## src/rtl/pipeline_debug_sequencer.sv

```systemverilog
// Debug sequencer for a pipelined core: loads instruction memory over a byte link,
// runs or single-steps the pipeline, then reports the unhalted-cycle count back.
module pipeline_debug_sequencer #(
  parameter int NB_DATA      = 32,
  parameter int NB_BYTE      = 8,
  parameter int DRAIN_CYCLES = 4
) (
  input  logic               clk,
  input  logic               i_rst,
  input  logic [NB_BYTE-1:0] i_rx_data,
  input  logic               i_rx_valid,
  input  logic [NB_DATA-1:0] i_instr_IF,
  input  logic               i_tx_ready,
  output logic               o_we_IF,
  output logic [NB_DATA-1:0] o_instruction_data,
  output logic               o_halt,
  output logic [NB_BYTE-1:0] o_tx_data,
  output logic               o_tx_valid,
  output logic [NB_DATA-1:0] o_cycle_count,
  output logic [2:0]         o_state
);

  localparam int N_BYTES = NB_DATA / NB_BYTE;
  localparam int IDX_W   = (N_BYTES > 1) ? $clog2(N_BYTES) : 1;
  localparam int DRN_W   = (DRAIN_CYCLES > 1) ? $clog2(DRAIN_CYCLES) : 1;

  localparam logic [IDX_W-1:0]   LAST_IDX  = IDX_W'(N_BYTES - 1);
  localparam logic [DRN_W-1:0]   LAST_DRN  = DRN_W'(DRAIN_CYCLES - 1);
  localparam logic [NB_DATA-1:0] HALT_WORD = '1;
  localparam logic [NB_BYTE-1:0] CMD_LOAD  = NB_BYTE'('h4C);
  localparam logic [NB_BYTE-1:0] CMD_RUN   = NB_BYTE'('h52);
  localparam logic [NB_BYTE-1:0] CMD_STEP  = NB_BYTE'('h53);

  typedef enum logic [2:0] {
    IDLE   = 3'd0,
    LOAD   = 3'd1,
    RUN    = 3'd2,
    DRAIN  = 3'd3,
    STEP   = 3'd4,
    REPORT = 3'd5
  } state_t;

  state_t                     state, state_nxt;
  logic [IDX_W-1:0]           rx_idx, tx_idx;
  logic [DRN_W-1:0]           drain_cnt;
  logic [NB_DATA-NB_BYTE-1:0] shift_q;
  logic [NB_DATA-1:0]         load_word, cycle_count;
  logic [NB_BYTE-1:0]         count_bytes [N_BYTES];
  logic                       word_done, tx_fire, running, load_cmd;

  // Bytes enter at the top and move down, so the first byte ends up in the LSBs.
  assign load_word = {i_rx_data, shift_q};
  assign word_done = (state == LOAD) && i_rx_valid && (rx_idx == LAST_IDX);
  assign load_cmd  = (state == IDLE) && i_rx_valid && (i_rx_data == CMD_LOAD);
  assign tx_fire   = (state == REPORT) && i_tx_ready;
  assign running   = (state == RUN) || (state == DRAIN) || (state == STEP);

  // NOTE: sequential state uses non-blocking assignments so every register samples
  // pre-edge values regardless of block ordering.
  always_ff @(posedge clk or posedge i_rst) begin
    if (i_rst) state <= IDLE;
    else       state <= state_nxt;
  end

  // NOTE: state_nxt is defaulted before the case so no path leaves it unassigned,
  // which would otherwise infer a latch.
  always_comb begin
    state_nxt = state;
    case (state)
      IDLE: begin
        if (i_rx_valid) begin
          case (i_rx_data)
            CMD_LOAD: state_nxt = LOAD;
            CMD_RUN:  state_nxt = RUN;
            CMD_STEP: state_nxt = STEP;
            default:  state_nxt = IDLE;
          endcase
        end
      end
      LOAD:    if (word_done && (load_word == HALT_WORD)) state_nxt = IDLE;
      RUN:     if (i_instr_IF == HALT_WORD) state_nxt = DRAIN;
      DRAIN:   if (drain_cnt == LAST_DRN) state_nxt = REPORT;
      STEP:    state_nxt = REPORT;
      REPORT:  if (tx_fire && (tx_idx == LAST_IDX)) state_nxt = IDLE;
      default: state_nxt = IDLE;
    endcase
  end

  always_ff @(posedge clk or posedge i_rst) begin
    if (i_rst) begin
      rx_idx             <= '0;
      tx_idx             <= '0;
      drain_cnt          <= '0;
      shift_q            <= '0;
      cycle_count        <= '0;
      o_instruction_data <= '0;
      o_we_IF            <= 1'b0;
    end else begin
      o_we_IF <= 1'b0;

      if (load_cmd) begin
        rx_idx      <= '0;
        cycle_count <= '0;
      end else if (running) begin
        cycle_count <= cycle_count + NB_DATA'(1);
      end

      if ((state == LOAD) && i_rx_valid) begin
        shift_q <= load_word[NB_DATA-1:NB_BYTE];
        if (word_done) begin
          rx_idx             <= '0;
          o_instruction_data <= load_word;
          o_we_IF            <= 1'b1;
        end else begin
          rx_idx <= rx_idx + IDX_W'(1);
        end
      end

      if (state == DRAIN) drain_cnt <= drain_cnt + DRN_W'(1);
      else                drain_cnt <= '0;

      if (tx_fire) tx_idx <= (tx_idx == LAST_IDX) ? '0 : tx_idx + IDX_W'(1);
    end
  end

  // The count is frozen while reporting, so a plain byte mux keeps o_tx_data stable.
  always_comb begin
    for (int i = 0; i < N_BYTES; i++) count_bytes[i] = cycle_count[i*NB_BYTE +: NB_BYTE];
  end

  assign o_halt        = !running;
  assign o_tx_valid    = (state == REPORT);
  assign o_tx_data     = (state == REPORT) ? count_bytes[tx_idx] : '0;
  assign o_cycle_count = cycle_count;
  assign o_state       = state;

endmodule

```

## config.mk

```make
export PLATFORM = ihp-sg13g2
export DESIGN_NAME = pipeline_debug_sequencer
export DESIGN_NICKNAME = d
export VERILOG_FILES = /design/src/rtl/pipeline_debug_sequencer.sv
export SDC_FILE = /design/constraint.sdc
export NUM_CORES = 1
export LEC_CHECK = 0
export ABC_CLOCK_PERIOD_IN_PS = 5030
export CORE_MARGIN = 18
export CORE_UTILIZATION = 42
export DETAILED_ROUTE_END_ITERATION = 10
export DONT_BUFFER_PORTS = 1
export MAX_ROUTING_LAYER = Metal4
export PLACE_DENSITY = 0.69
export SETUP_SLACK_MARGIN = 0.3
export SYNTH_ARGS = -nofsm -noshare
export SYNTH_HDL_FRONTEND = slang
export SYNTH_SLANG_ARGS = --single-unit
```

## constraint.sdc

```tcl
create_clock -name clk -period 5.03 [get_ports clk]
set_input_delay 0.7545 -clock clk [delete_from_list [all_inputs] [get_ports clk]]
set_output_delay 0.7545 -clock clk [all_outputs]
set_load 0.02 [all_outputs]
```

## ihp-sg13g2_excerpts/config.mk

```make
# Some lines of ihp-sg13g2/config.mk
# A value set with ?= is a default, which the design's own settings replace.
export DONT_USE_CELLS += \
sg13g2_lgcp_1 \
sg13g2_sighold \
sg13g2_slgcp_1 \
sg13g2_dfrbp_2
export IO_PLACER_V ?= Metal2
export IO_PLACER_H ?= Metal3
export MIN_ROUTING_LAYER    ?= Metal2
export MAX_ROUTING_LAYER    ?= Metal5
```

## ihp-sg13g2_excerpts/tech.lef

```lef
# Some lines of ihp-sg13g2/lef/sg13g2_tech.lef
LAYER Metal1
  TYPE ROUTING ;
  DIRECTION HORIZONTAL ;
  PITCH 0.42 ;
  WIDTH 0.16 ;
END Metal1
LAYER Metal2
  TYPE ROUTING ;
  DIRECTION VERTICAL ;
  PITCH 0.48 ;
  WIDTH 0.20 ;
END Metal2
LAYER Metal3
  TYPE ROUTING ;
  DIRECTION HORIZONTAL ;
  PITCH 0.42 ;
  WIDTH 0.20 ;
END Metal3
LAYER Metal4
  TYPE ROUTING ;
  DIRECTION VERTICAL ;
  PITCH 0.48 ;
  WIDTH 0.20 ;
END Metal4
LAYER Metal5
  TYPE ROUTING ;
  DIRECTION HORIZONTAL ;
  PITCH 0.42 ;
  WIDTH 0.20 ;
END Metal5
# Some lines of ihp-sg13g2/lef/sg13g2_stdcell.lef
SITE CoreSite
  CLASS CORE ;
  SIZE 0.48 BY 3.78 ;
END CoreSite
```

## ihp-sg13g2_excerpts/setRC.tcl

```tcl
# Some lines of ihp-sg13g2/setRC.tcl
# Resistance in kohm and capacitance in pF, per um of wire. Final timing uses extracted values instead.
set_layer_rc -layer Metal2 -resistance 2.53519E-03 -capacitance 1.69121E-04
set_layer_rc -layer Metal3 -resistance 1.54329E-03 -capacitance 1.82832E-04
set_layer_rc -layer Metal4 -resistance 6.31424E-04 -capacitance 1.66454E-04
set_layer_rc -layer Metal5 -resistance 6.84051E-04 -capacitance 8.57431E-05
set_wire_rc -signal -resistance 2.07259E-03 -capacitance 1.73072E-04
set_wire_rc -clock -resistance 2.48603E-03 -capacitance 1.44812E-04
```

## ihp-sg13g2_excerpts/cells.lib

```liberty
/* Excerpt of the cell library that the flow read, with its values unchanged. Cells: for some kinds
   of gate, the type with the most total area after synthesis of run 1. It also covers part of the
   worst setup path after layout of run 1. Delay tables are given for some arcs of that path. Of an
   arc's conditions, only those that set its delay on the path are kept. Further tables are
   examples, with their first few index points only. Everything else is left out. */
/* ihp-sg13g2/lib/sg13g2_stdcell_typ_1p20V_25C.lib */
library (sg13g2_stdcell_typ_1p20V_25C) {
  delay_model : table_lookup;
  capacitive_load_unit (1,pf);
  leakage_power_unit : "1pW";
  time_unit : "1ns";
  voltage_unit : "1V";
  input_threshold_pct_fall : 50;
  input_threshold_pct_rise : 50;
  nom_temperature : 25;
  nom_voltage : 1.2;
  output_threshold_pct_fall : 50;
  output_threshold_pct_rise : 50;
  slew_lower_threshold_pct_fall : 20;
  slew_lower_threshold_pct_rise : 20;
  slew_upper_threshold_pct_fall : 80;
  slew_upper_threshold_pct_rise : 80;
  operating_conditions (sg13g2_stdcell_typ_1p20V_25C) {
    process : 1;
    temperature : 25;
    voltage : 1.2;
  }
  power_lut_template (POWER_7x7ds1) {
    variable_1 : input_transition_time;
    variable_2 : total_output_net_capacitance;
  }
  lu_table_template (TIMING_DELAY_7x7ds1) {
    variable_1 : input_net_transition;
    variable_2 : total_output_net_capacitance;
  }
  power_lut_template (passive_POWER_7x1ds1) {
    variable_1 : input_transition_time;
  }
  cell (sg13g2_dfrbpq_1) {
    area : 48.9888;
    cell_leakage_power : 510.516;
    pin (Q) {
      direction : "output";
      function : "IQ";
    }
    pin (CLK) {
      direction : "input";
      capacitance : 0.00276968;
      rise_capacitance : 0.00296935;
      fall_capacitance : 0.00253673;
      internal_power () {
        rise_power (passive_POWER_7x1ds1) {
          index_1 ("0.0186, 0.0966, 0.174");
          values ( \
            "0.0110468, 0.0106605, 0.0106869" \
          );
        }
      }
    }
    pin (D) {
      direction : "input";
      capacitance : 0.00141962;
      rise_capacitance : 0.00140953;
      fall_capacitance : 0.00142972;
    }
    pin (RESET_B) {
      direction : "input";
      capacitance : 0.00508666;
      rise_capacitance : 0.00509659;
      fall_capacitance : 0.00507838;
    }
    ff (IQ,IQN) {
      clear : "RESET_B'";
      clocked_on : "CLK";
      next_state : "D";
    }
  }
  cell (sg13g2_mux2_1) {
    area : 18.144;
    cell_leakage_power : 246.339;
    pin (X) {
      direction : "output";
      function : "(!S*A0)+(S*A1)";
      internal_power () {
        related_pin : "S";
        rise_power (POWER_7x7ds1) {
          index_1 ("0.0186, 0.0966, 0.174");
          index_2 ("0.001, 0.0234");
          values ( \
            "0.00907677, 0.00945737", \
            "0.00898543, 0.00934673", \
            "0.00895423, 0.00924473" \
          );
        }
      }
    }
    pin (A0) {
      direction : "input";
      capacitance : 0.00278055;
      rise_capacitance : 0.00282301;
      fall_capacitance : 0.00273808;
    }
    pin (A1) {
      direction : "input";
      capacitance : 0.00288461;
      rise_capacitance : 0.0029269;
      fall_capacitance : 0.00284232;
    }
    pin (S) {
      direction : "input";
      capacitance : 0.00505031;
      rise_capacitance : 0.00509659;
      fall_capacitance : 0.00500403;
    }
  }
  cell (sg13g2_mux4_1) {
    area : 38.1024;
    pin (X) {
      direction : "output";
      function : "(A0*(!S0*!S1))+(A1*(S0*!S1))+(A2*(!S0*S1))+(A3*(S0*S1))";
      timing () {
        related_pin : "S0";
        timing_sense : positive_unate;
        timing_type : combinational;
        when : "(!A2 * A3 * S1)";
        cell_rise (TIMING_DELAY_7x7ds1) {
          index_1 ("0.0186, 0.0966, 0.174, 0.3294, 0.6408, 1.263, 2.5074");
          index_2 ("0.001, 0.0234, 0.039, 0.0648, 0.108, 0.18, 0.3");
          values ( \
            "0.120473, 0.201212, 0.245938, 0.31833, 0.438591, 0.638412, 0.971346", \
            "0.158619, 0.239544, 0.284612, 0.357111, 0.477384, 0.677227, 1.01079", \
            "0.187564, 0.270084, 0.315357, 0.387927, 0.508186, 0.708321, 1.04138", \
            "0.230923, 0.317411, 0.362997, 0.435976, 0.556406, 0.756398, 1.08933", \
            "0.294302, 0.388551, 0.435374, 0.508506, 0.629241, 0.828878, 1.16201", \
            "0.379656, 0.490892, 0.539744, 0.613962, 0.734719, 0.93428, 1.26718", \
            "0.489721, 0.62756, 0.683652, 0.761491, 0.883191, 1.08307, 1.41562" \
          );
        }
      }
    }
    pin (A0) {
      direction : "input";
      capacitance : 0.0027824;
      rise_capacitance : 0.00282588;
      fall_capacitance : 0.00273892;
    }
    pin (A1) {
      direction : "input";
      capacitance : 0.00275974;
      rise_capacitance : 0.00280055;
      fall_capacitance : 0.00271894;
    }
    pin (A2) {
      direction : "input";
      capacitance : 0.00278105;
      rise_capacitance : 0.0028228;
      fall_capacitance : 0.0027393;
    }
    pin (A3) {
      direction : "input";
      capacitance : 0.00284281;
      rise_capacitance : 0.00288339;
      fall_capacitance : 0.00280222;
    }
    pin (S0) {
      direction : "input";
      capacitance : 0.00824878;
      rise_capacitance : 0.00983066;
      fall_capacitance : 0.0066669;
    }
    pin (S1) {
      direction : "input";
      capacitance : 0.00501805;
      rise_capacitance : 0.0050733;
      fall_capacitance : 0.0049628;
    }
  }
  cell (sg13g2_nand4_1) {
    area : 10.8864;
    cell_leakage_power : 91.5718;
    pin (Y) {
      direction : "output";
      function : "!(A*B*C*D)";
    }
    pin (A) {
      direction : "input";
      capacitance : 0.00287103;
      rise_capacitance : 0.00290247;
      fall_capacitance : 0.00283958;
    }
    pin (B) {
      direction : "input";
      capacitance : 0.00301034;
      rise_capacitance : 0.00310698;
      fall_capacitance : 0.00291369;
    }
    pin (C) {
      direction : "input";
      capacitance : 0.00302907;
      rise_capacitance : 0.00313842;
      fall_capacitance : 0.00291972;
    }
    pin (D) {
      direction : "input";
      capacitance : 0.00299934;
      rise_capacitance : 0.00312127;
      fall_capacitance : 0.00287742;
    }
  }
  cell (sg13g2_nor2_1) {
    area : 7.2576;
    cell_leakage_power : 82.9235;
    pin (Y) {
      direction : "output";
      function : "!(A+B)";
    }
    pin (A) {
      direction : "input";
      capacitance : 0.00304068;
      rise_capacitance : 0.00301218;
      fall_capacitance : 0.00306918;
    }
    pin (B) {
      direction : "input";
      capacitance : 0.00291906;
      rise_capacitance : 0.00299277;
      fall_capacitance : 0.00284534;
    }
  }
  cell (sg13g2_nor2b_1) {
    area : 9.072;
    pin (Y) {
      direction : "output";
      function : "!(A+!B_N)";
      timing () {
        related_pin : "B_N";
        timing_sense : positive_unate;
        timing_type : combinational;
        cell_rise (TIMING_DELAY_7x7ds1) {
          index_1 ("0.0186, 0.0966, 0.174, 0.3294, 0.6408, 1.263, 2.5074");
          index_2 ("0.001, 0.0234, 0.039, 0.0648, 0.108, 0.18, 0.3");
          values ( \
            "0.0718906, 0.203199, 0.292994, 0.441362, 0.689935, 1.10338, 1.79305", \
            "0.105429, 0.236985, 0.327056, 0.475574, 0.724119, 1.13847, 1.82787", \
            "0.126989, 0.258726, 0.348764, 0.49739, 0.746092, 1.15988, 1.85035", \
            "0.15766, 0.290193, 0.380441, 0.529099, 0.777586, 1.19165, 1.88131", \
            "0.199678, 0.335331, 0.425212, 0.574097, 0.822785, 1.23694, 1.92687", \
            "0.257633, 0.399417, 0.489182, 0.638048, 0.887326, 1.3009, 1.99071", \
            "0.33249, 0.488753, 0.578974, 0.728364, 0.977157, 1.39116, 2.08124" \
          );
        }
      }
    }
    pin (A) {
      direction : "input";
      capacitance : 0.00292348;
      rise_capacitance : 0.00299738;
      fall_capacitance : 0.00284958;
    }
    pin (B_N) {
      direction : "input";
      capacitance : 0.00226593;
      rise_capacitance : 0.00229613;
      fall_capacitance : 0.00223574;
    }
  }
}
```

# After elaboration in Yosys (flattened, before gate mapping)
# Index checks and enable logic that the tools add are counted.
totals:
  input_bits: 44
  out_inout_bits: 78
  regBits: 98
  wordCells: 67
classes:
  order_cmp: 1
  mux: 20
  eq_ne: 18
  bitwise_logic: 1
  reduce_logical: 15
  addsub: 4
op_table:
  columns: ["cell", "count"]
  rows:
  - ["$eq 32x32->1 const B", 2]
  - ["$mux 32", 2]
  - ["$add 32x1->32 const B", 1]
  - ["$eq 8x7->1 const B", 3]
  - ["$mux 8", 3]
  - ["$pmux 3 s6", 1]
  - ["$bmux 8 s2", 1]
  - ["$mux 3", 5]
  - ["$mux 2", 5]
  - ["$pmux 3 s3", 1]
  - ["$ne 2x1->1 const B", 4]
  - ["$logic_and 1x1->1", 7]
  - ["$add 2x1->2 const B", 3]
  - ["$eq 2x2->1 const B", 3]
  - ["$eq 3x2->1 const B", 2]
  - ["$eq 3x3->1 const B", 2]
  - ["$reduce_and 5->1", 1]
  - ["$reduce_bool 2->1", 2]
  - ["$eq 3x1->1 const B", 1]
  - ["$ge 3x3->1 const B", 1]
  - ["$logic_not 3->1", 1]
  - ["$not 2->3", 1]
  - ["$logic_or 1x1->1", 2]
  - ["$mux 1", 2]
  - ["other kinds (3)", 3]

# Depth between registers and ports, before layout
# Gate-level depths: netlist of run 1.
depth:
  word_depth: 6
  ltp_mapped: 9

# Worst setup path before layout of run 1
# OpenSTA, ideal clock, no wires.
synth_timing:
  path_type: "input to register"
  start: "input port i_rx_valid"
  end: "register o_instruction_data[10]"
  t_required_ns: 4.911
  n_path_buf: 3
  setup_time_ns: 0.119
  arrival_time_ns: 1.590
  stages: 7
  setup_slack_ns: 3.321
  cell_sequence: "buf_2 > inv_1 > nor3_2 > nand3_1 > buf_2 > buf_2 > mux2_1"
synth_between:
  elab_chain_len: 3
synth_lines:
  columns: ["element", "line_no", "source"]
  rows:
  - ["start, declared", "11", "input logic i_rx_valid,"]
  - ["$logic_and 1x1->1 *", "53, 108", null]
  - ["$logic_and 1x1->1", "53", "assign word_done = (state == LOAD) && i_rx_valid && (rx_idx == LAST_IDX);"]
  - ["$reduce_and 2->1 (no source line) *", null, null]
  - ["end signal, assigned", "112", "o_instruction_data <= load_word;"]
  - ["end, declared", "15", "output logic [NB_DATA-1:0] o_instruction_data,"]
# Every way passes the cells marked *; elsewhere a longest branch is shown, timed or not.
# A chain may end at the register's enable or synchronous reset.

# Worst setup path after layout of run 1
layout_timing:
  start: "register tx_idx[0]"
  end: "output port o_tx_data[3]"
layout_between:
  elab_chain_len: 5
layout_lines:
  columns: ["element", "line_no", "source"]
  rows:
  - ["start, declared", "44", "logic [IDX_W-1:0] rx_idx, tx_idx;"]
  - ["start signal, assigned", "122", "if (tx_fire) tx_idx <= (tx_idx == LAST_IDX) ? '0 : tx_idx + IDX_W'(1);"]
  - ["$not 2->3 (implied by the code)", "133", "assign o_tx_data = (state == REPORT) ? count_bytes[tx_idx] : '0;"]
  - ["$bmux 8 s2", "133", null]
  - ["$mux 8 (implied by the code) (2 in a row)", "133", null]
  - ["$mux 8", "133", null]
  - ["end, declared", "17", "output logic [NB_BYTE-1:0] o_tx_data,"]
# No other way between the ends. The select of a mux whose other input is x is not followed.

# Use of the excerpt's cells after synthesis of run 1
synth_cells_by_type:
  columns: ["cell", "count", "total_area_um2"]
  rows:
  - ["dfrbpq_1", 98, 4800.9]
  - ["mux2_1", 59, 1070.5]
  - ["nand4_1", 32, 348.4]
  - ["mux4_1", 8, 304.8]
  - ["nor2_1", 26, 188.7]
  - ["nor2b_1", 10, 90.7]
  - ["other types (27)", 190, 1926.8]
  - ["all cells", 423, 8730.8]

# Cell delays on the worst setup path of the routed design of run 1
# With extracted wires. A load is pins plus wire; the timer also models wire resistance, so a delay can differ from the table's value at that load.
layout_launch:
  path_type: "register to output"
  launch_clk_at_ns: 0.2931
layout_arcs:
  columns: ["cell", "pins", "edges", "input_wire_delay_ns", "in_slew_ns", "fanout", "output_load_pF", "arc_delay_ns", "out_arrival_ns"]
  rows:
  - ["dfrbpq_1", "CLK -> Q", "rise -> rise", 0.0000, 0.0285, 4, 0.0190, 0.2133, 0.5064]
  - ["buf_1", "A -> X", "rise -> rise", 0.0003, 0.0846, 8, 0.0949, 0.3416, 0.8483]
  - ["mux4_1", "S0 -> X", "rise -> rise", 0.0014, 0.3886, 1, 0.0078, 0.2695, 1.1192]
  - ["nor2b_1", "B_N -> Y", "rise -> rise", 0.0001, 0.0591, 1, 0.0277, 0.2452, 1.3646]
layout_path_end:
  arrival_time_ns: 1.3653
  t_required_ns: 4.2755
  setup_slack_ns: 2.9102

==> impl_results.md, run 1 <==
- Run status: finished with violations
- Failing checks: fanout limit
- CP endpoint kind: output pin
- CTS tree: built
- DR iter-0 viols: 145
- Layout cell share with drive strength beyond 1: 0.05229
- Htree depth: 4
- WL Metal4: 377 um
- Antenna violations before repair: 0
- Synthesized instance count: 423
- Root buf cell: buf_8
- # hold bufs at CTS: 0
- Core area: 20070 sq um
- DRT Pass-1 Iters: 4
- Final hold violation count: 0
- Drt total wl: 16950 um
- Minimum clock period: 2120 ps
- Leakage Power: between 700 and 800 nW
- Power per Cell Area: 328.3 nW/um^2
- Hpwl dp: 13320 um
- Setup TNS: 0 ps
- Worst Max-Slew Pin Slew: ~400 ps
- Clock Skew: 3.423 ps
- Seq/Total Area, Yosys: 0.5499
- Routed wire per std cell: ~37 um
- Worst Path Arrival: 1370 ps
- Clock-pin slew on the worst setup and hold paths: 30 ps
- Maxcap violations: 0
- Yosys cell types: 33
- Post-route ant nets: 0
- Most frequent cells in the layout: 98 x dfrbpq_1, 59 x mux2_1, 37 x buf_1
- Endpoints failing setup: 0
- GP Congestion: 0.6924
- Synth warn: 1
- NumNets Final: 491
- Die area: 32460 sq um
- Post-CTS Resized: 0
- Crit Path Max Fanout: 8
- RSZ-0062 raised after global routing: false
- Peak VDD IR: between 3000 and 4000 uV
- Post-CTS setup buffers: 0
- Area grow syn2layout: 8.479%
- Hold Path Class: reg2reg
- Port bufs: 0
- Relative slew slack: 0.8450
- Commonest non-fill, non-tap cell in the layout: dfrbpq_1
- Fmax: 471.7 MHz
- Initial core utilization: 0.4350
- # clock sinks: between 90 and 100
- IO Count: 122
- Setup slack, reg-to-reg: 3090 ps
- Skew-Pair Late Insertion Delay: 290 ps
- Global-route wire length before repair: 25980 um
- Die H: around 180 um
- Crit share post-route: 0.4214
- DR WL Metal3: 7510 um
- Max-fanout violation count: 1
- Max Slew Vio Count: 0
- DRT Metal2 WL: 9059 um
- Total Power: 3.110 mW
- Tap Count: 0
- Most used DFF post-synth: dfrbpq_1
- Chip width: approximately 180 um
- Critical Path RT: 4280 ps
- Startpoint types: register
- Vias: 3288
- Drc violations: 0
- Inserted Clock Buffers: 17
- Mapped Area: 8731 sq um
- Synth Area per Inst: a little over 20 sq um
- Global route total overflow: 0
- Antenna cells: 0
- Clock buffer depth: 2
- Synth Register Bits: just under 100
- Row cnt: 37
- Critical setup path kind: reg2out
- Vias/cell: 7.163
- Vias in the first global route: 3338
- GRT Total Usage: 0.09739
- Largest net degree at the start of global routing: 17
- Synthesized Nets: 467
==> through the flow <==
| step | hold WS, ps | std cells | util | cell area [sq um] | worst slack, ps |
|---|---|---|---|---|---|
| after global placement | 265.6 | 428 | 0.4307 | 8646 | 2784 |
| after global routing | 297.9 | 459 | 0.4718 | 9471 | 2796 |
| after detailed placement | 269.2 | 428 | 0.4307 | 8646 | 2737 |
| final | 277.0 | 459 | 0.4718 | 9471 | 2910 |
| after CTS | 278.4 | 459 | 0.4718 | 9471 | 2889 |
| after floorplan | 255.3 | 423 | - | 8731 | 2379 |
==> cells in the mapped netlist, drive strengths merged (6+ instances only) <==
| cell type | count | area, sq um |
|---|---|---|
| a21oi | 11 | 99.79 |
| a221oi | 6 | 87.09 |
| and2 | 10 | 90.72 |
| and4 | 6 | 90.72 |
| buf | 32 | 353.8 |
| dfrbpq | 98 | 4801 |
| inv | 20 | 108.9 |
| mux2 | 59 | 1070 |
| mux4 | 8 | 304.8 |
| nand2 | 15 | 108.9 |
| nand2b | 8 | 72.58 |
| nand3 | 14 | 127.0 |
| nand4 | 32 | 348.4 |
| nor2 | 27 | 199.6 |
| nor2b | 11 | 103.4 |
| nor3 | 7 | 70.76 |
| nor4 | 6 | 65.32 |
| o21ai | 18 | 163.3 |
| or3 | 7 | 88.91 |
| xor2 | 9 | 130.6 |
==> state kept, by name, summed over array words and instances (netlist names) <==
signal              count
o_cycle_count          32
o_instruction_data     32
shift_q                24
o_state                 3
drain_cnt               2
rx_idx                  2
tx_idx                  2
o_we_IF                 1
==> power breakdown <==
part           internal [mW]  total, mW  switching (mW)
Sequential              1.47       1.80           0.333
Combinational          0.339      0.590           0.251
Clock                  0.484      0.716           0.232
==> cells by family after synthesis <==
logic type | Yosys count | share of synthesized area
and+or+nand+nor | 152 | 0.1696
buffers and inverters | 52 | 0.05299
AOI/OAI and AO/OA | 40 | 0.04675
xor gates and xnor gates | 14 | 0.02328
DFF | 98 | 0.5499
muxes | 67 | 0.1575
==> routing by layer <==
metal,vias up,share of wire,global-route usage
Metal5,-,0,-
Metal4,0,0.022,0
Metal2,1552,0.53,0.1800
Metal3,78,0.44,0.1087
Metal1,1658,-,-
==> final cells by class <==
type | instances | area, sq um
fill | 1101 | 10600
timing repair buffer | 37 | 268.5
clock inverter | 14 | 76.20
inverter | 20 | 108.9
clock buffer | 17 | 749.3
sequential | 98 | 4801
multi-input combinational | 273 | 3467
==> worst max-delay path, cell delays in order, from the launching register on <==
cell and delay [ps]:
dfrbpq_1 210, buf_1 340, mux4_1 270, nor2b_1 250
==> final timing paths <==
check | start | end | cells past startpoint
worst max-delay path | tx_idx[0]$_DFFE_PP0P_ | o_tx_data[3] | 3
worst min-delay path | drain_cnt[0]$_DFF_PP0_ | drain_cnt[0]$_DFF_PP0_ | 1
worst max register to register | o_state[1]$_DFFE_PP0P_ | o_instruction_data[1]$_DFFE_PP0P_ | 7
worst min register to register | drain_cnt[0]$_DFF_PP0_ | drain_cnt[0]$_DFF_PP0_ | 1
max in group asynchronous | i_rst | o_instruction_data[14]$_DFFE_PP0P_ | 5
min in group asynchronous | i_rst | o_instruction_data[22]$_DFFE_PP0P_ | 2
No activity file was read; power rests on OpenSTA's default activity.
==> inputs of run 2 (changes only) <==
- ABC_AREA: default -> 1
- ABC_CLOCK_PERIOD_IN_PS: 5030 -> 1800
- PLACE_DENSITY: 0.69 -> 0.71
- clock period: 5.03 -> 1.8 ns (I/O delays scaled with it)
==> impl_results.md, run 2 <==
- Run status: finished with violations
- Failing checks: fanout limit
- DP Worst Slack: 113.7 ps
- Global route total overflow: 0
- Most used DFF post-synth: dfrbpq_1
- Fmax: 666.3 MHz
- Seq/Total Area, Yosys: 0.5729
- Most common cell in the netlist: dfrbpq_1
- Max Slew Vio Count: 0
- Post-route cell area: roughly 9800 sq um
- # clock sinks: a little under 100
- Antenna violations before repair: 0
- Die area: 31420 sq um
- Dpl cells: 555
- Worst Max-Slew Pin Slew: 291.7 ps
- Vias in the first global route: between 3k and 4k
- Layout cell share with drive strength beyond 1: 0.1628
- CP Cell Sequence: inv_2 > nand3_1 > nand3_1 > buf_8 > nand3_1 > nor2_2 > nand2_2 > nor2_2 > inv_4 > nor2_2 > nand2_2 > nand2b_2 > nand2_2 > nor2b_2
- Dpl cell area: ~8700 sq um
- Clock-pin slew on the worst setup and hold paths: roughly 30 ps
- DRT Pass-1 Iters: 4
- GP Congestion: 0.7957
- Hpwl dp: 13920 um
- Row cnt: 37
- Critical setup path kind: reg2reg
- Relative slew slack: 0.8837
- Post-route ant nets: 0
- Worst R2R Path Depth: 14
- Final worst slack: roughly 300 ps
- Vias/cell: about 6.5
- RSZ-0062 raised after global routing: true
- Root buf cell: buf_8
- Htree depth: 4
- Synth warn: 1
- Endpoints failing setup: 0
- Worst Path Buf+Inv: 3
- Worst Path Arrival: 1680 ps
- Tap Count: 0
- Global-route wire length before repair: 27400 um
- Post-Layout Cell Count: 602
- Most frequent cells in the layout: 89 x dfrbpq_1, 69 x inv_1, 66 x buf_1
- Routed wire per std cell: 29.30 um
- Skew-Pair Late Insertion Delay: 300 ps
- Synth top cells by count: 98 x dfrbpq_1, 73 x nor2_1, 57 x inv_1
- Antenna cells: 0
- Area contributors post-synth: dfrbpq_1 57%, nor2_1 6.3%, a21oi_1 5.2%
- Drc violations: 0
- Maxcap violations: 0
- Drt total wl: between 15000 and 20000 um
- Post-Route Utilization: 0.4984
- Hold Path Origin: i_rx_data[0]
- # hold bufs at CTS: 0
- Worst setup startpoint: o_state[0]$_DFFE_PP0P_
- Yosys top cell by area: dfrbpq_1
- Worst stage delay on the critical path: 240 ps
- CTS tree: built
- Largest net degree at the start of global routing: 17
- Synth Register Bits: 98
- Synthesized Nets: 556
- Worst path depth: 14
- Hold Path Depth: 2
- NumNets Final: 634
- Synthesized instance count: just over 500
- Inserted Clock Buffers: 17
- Minimum clock period: 1501 ps
- Commonest non-fill, non-tap cell in the layout: dfrbpq_1
- Crit Path Max Fanout: 5
- Startpoint types: register
- Largest delay contributor family on the critical path: simple AND/OR/NAND/NOR gates
- Yosys cell types: 32
- Vias: roughly 3.9k
- Chip width: approximately 180 um
- CP endpoint kind: register
- Clock Skew: 6.524 ps
- Core area: 19670 sq um
- Initial core utilization: 0.4261
- Critical Path RT: slightly below 2000 ps
- Reg2reg start: o_state[0]$_DFFE_PP0P_
- Leakage Power: 673.1 nW
- Mapped Area: 8381 sq um
- IO Count: 122
- Area grow syn2layout: 16.97%
- Hold Path Class: in2reg
- Peak VDD IR: 11110 uV
- Final hold violation count: 0
- Clock buffer depth: 2
- GRT Total Usage: 0.1073
- Power per Cell Area: 660.7 nW/um^2
- Top cell type's share of synthesized area: 0.5729
- Port bufs: 0
- Worst path slowest cell: dfrbpq_2
- Setup TNS: 0 ps
- Max-fanout violation count: 1
- Synth Area per Inst: 16.37 sq um
- Die H: 177.3 um
- DR iter-0 viols: 185
- Crit share post-route: 0.8338
-- run 2: cell families (layout without fill, tap and decap cells) --
| logic type | Yosys count | after routing | synth area share |
|---|---|---|---|
| AND/OR/NAND/NOR | 223 | 223 | 0.2297 |
| XOR/XNOR | 2 | 2 | 0.003464 |
| multiplexers | 7 | 7 | 0.01515 |
| flip-flops | 98 | 98 | 0.5729 |
| buffers and inverters | 83 | 173 | 0.06495 |
| AO/OA/AOI/OAI | 99 | 99 | 0.1139 |
-- run 2: power by group --
part           total (mW)  switching, mW  internal (mW)
clock                2.02          0.668           1.35
combinational       0.826          0.552          0.274
sequential           3.63          0.228           3.40
-- run 2: worst register-to-register path, delay by kind of cell, from the launching register on --
| family | cells | stage delay, ps |
|---|---|---|
| buffers and inverters | 3 | 210 |
| DFF | 1 | 240 |
| and+or+nand+nor | 11 | 940 |
-- run 2: routing by layer --
layer / wire (um) / up-vias / global-route usage
Metal3: 7911 / 107 / 0.1236
Metal5: 0 / - / -
Metal2: 9125 / 1810 / 0.1930
Metal4: 604 / 0 / 0.0005775
Metal1: - / 1969 / -
-- run 2: through the flow --
step | hold WS, ps | power (mW)
after CTS | 80.06 | 6.484
final | 95.07 | 6.476
after detailed placement | 264.0 | 4.411
after global placement | 262.3 | 4.378
after global routing | 67.35 | 6.722
after floorplan | 244.6 | 4.143
-- run 2: cell type report --
cell class              instances  area, sq um
fillers                      1121         9867
clock buffers                  17        749.3
inverters                      64        382.8
clock inverters                14        76.20
multi-input cells             331         3164
repair buffers                 78        613.3
flip-flops and latches         98         4817
-- run 2: worst paths after layout --
kind,to,slack [ps]
max in group asynchronous,o_instruction_data[8]$_DFFE_PP0P_,1090
worst min-delay path,o_instruction_data[24]$_DFFE_PP0P_,100
min in group asynchronous,o_instruction_data[24]$_DFFE_PP0P_,190
worst max register to register,o_cycle_count[21]$_DFFE_PP0P_,300
worst min register to register,drain_cnt[0]$_DFF_PP0_,280
worst max-delay path,o_cycle_count[21]$_DFFE_PP0P_,300
-- run 2: timing repair --
item	4_1_cts	5_1_grt
setup buffers	6	10
resized for setup	23	24
setup endpoints to repair	52	51
pin swaps	5	17
==> inputs of run 3 (changes only) <==
- ABC_CLOCK_PERIOD_IN_PS: 1800 -> 1550
- PLACE_DENSITY: 0.71 -> 0.69
- clock period: 1.8 -> 1.55 ns (I/O delays scaled with it)
==> impl_results.md, run 3 (synthesis gave the netlist of run 2 again) <==
- Run status: finished with violations
- Failing checks: fanout limit
- Post-route ant nets: 0
- Largest net degree at the start of global routing: 17
- Final hold violation count: 0
- Crit Path Max Fanout: 6
- Critical Path RT: 1730 ps
- Root buf cell: buf_8
- Core area: 19670 sq um
- Clock Skew: 6.628 ps
- IO Count: 122
- Clock-pin slew on the worst setup and hold paths: about 30 ps
- Fmax: 659.0 MHz
- Drt total wl: 20040 um
- Setup TNS: 0 ps
- DRT Pass-1 Iters: 5
- Minimum clock period: roughly 1500 ps
- Worst Max-Slew Pin Slew: between 200 and 250 ps
- Chip width: ~180 um
- GRT Total Usage: 0.1162
- Skew-Pair Late Insertion Delay: about 300 ps
- Inserted Clock Buffers: 17
- Max-fanout violation count: 1
- Vias/cell: between 6 and 7
- Die area: around 31000 sq um
- Initial core utilization: 0.4261
- Area grow syn2layout: 30.74%
- Global-route wire length before repair: 29530 um
- CTS tree: built
- Dpl cell area: 8887 sq um
- Max Slew Vio Count: 0
- Antenna cells: 0
- Port bufs: 0
- NumNets Final: a little over 700
- Critical setup path kind: reg2reg
- Post-route cell area: roughly 11000 sq um
- Vias in the first global route: 4244
- Relative slew slack: 0.9126
- CP endpoint kind: register
- Hold Path Class: in2reg
- Worst Path Arrival: 1690 ps
- # clock sinks: between 90 and 100
- Leakage Power: between 600 and 700 nW
- Die H: 177.3 um
- Antenna violations before repair: 0
- Maxcap violations: 0
- Drc violations: 0
- Layout cell share with drive strength beyond 1: 0.2747
- Total Power: 7.842 mW
- Routed wire per std cell: 29.13 um
- Peak VDD IR: 13020 uV
- Htree depth: 4
- Vias: roughly 4.4k
- # hold bufs at CTS: 0
- Hpwl dp: 14420 um
- Global route total overflow: 0
- Startpoint types: register
- Row cnt: 37
- Commonest non-fill, non-tap cell in the layout: buf_1
- Power per Cell Area: 715.7 nW/um^2
- Most frequent cells in the layout: 104 x buf_1, 80 x dfrbpq_1, 61 x inv_1
- Clock buffer depth: 2
- DR iter-0 viols: 258
- GP Congestion: 0.8211
- RSZ-0062 raised after global routing: true
- Endpoints failing setup: 0
- Crit share post-route: 0.9789
- Tap Count: 0
## run 3: path summary, 6_finish.rpt
path | start | to | slack (ps) | cells after the start
worst max-delay path | o_state[2]$_DFFE_PP0P_ | o_cycle_count[31]$_DFFE_PP0P_ | 30 | 10
worst min-delay path | i_rx_data[6] | o_instruction_data[30]$_DFFE_PP0P_ | 70 | 2
worst max register to register | o_state[2]$_DFFE_PP0P_ | o_cycle_count[31]$_DFFE_PP0P_ | 30 | 10
worst min register to register | drain_cnt[0]$_DFF_PP0_ | drain_cnt[0]$_DFF_PP0_ | 270 | 1
max in group asynchronous | i_rst | o_instruction_data[11]$_DFFE_PP0P_ | 950 | 3
min in group asynchronous | i_rst | o_instruction_data[24]$_DFFE_PP0P_ | 100 | 1
## run 3: repair_timing
action	CTS	global route
hold endpoints to repair	0	0
setup endpoints to repair	97	75
setup buffers	51	28
resized for setup	87	56
pin swaps	35	41
## run 3: area by class of cell
type	count	area, sq um
inverter	64	411.9
clock inverter	14	76.20
clock buffer	18	756.6
fill	1014	8713
sequential	98	4834
timing repair buffer	163	1575
multi-input combinational	331	3304
## run 3: power by group
part / internal (mW) / switching (mW) / total (mW)
combinational: 0.488 / 0.830 / 1.32
sequential: 3.96 / 0.212 / 4.17
clock: 1.58 / 0.771 / 2.35
total: 6.03 / 1.81 / 7.84
## run 3: critical path, stage by stage (launching register included)
cell and delay (ps):
dfrbpq_2 270, nand3_1 160, nand3_1 130, buf_1 90, nand2_1 70, nor3_2 130
nand4_1 170, nor3_2 150, nand2_2 100, nand2b_2 40, nor2b_1 80
## run 3: metal layers
| metal | global-route usage | routed length [um] |
|---|---|---|
| Metal2 | 0.2146 | 10390 |
| Metal3 | 0.1271 | 8326 |
| Metal4 | 0.003754 | 1324 |
| Metal5 | - | 0 |
## run 3: metrics by stage
stage / hold WS [ps] / instances / utilization / setup WS (ps)
floorplan: 244.6 / 512 / - / 192.4
global placement: 256.4 / 577 / 0.4518 / 95.45
detailed placement: 267.5 / 577 / 0.4518 / 78.76
CTS: 43.08 / 660 / 0.5348 / 185.3
global route: 59.78 / 688 / 0.5571 / -80.24
finish: 69.09 / 688 / 0.5571 / 32.66
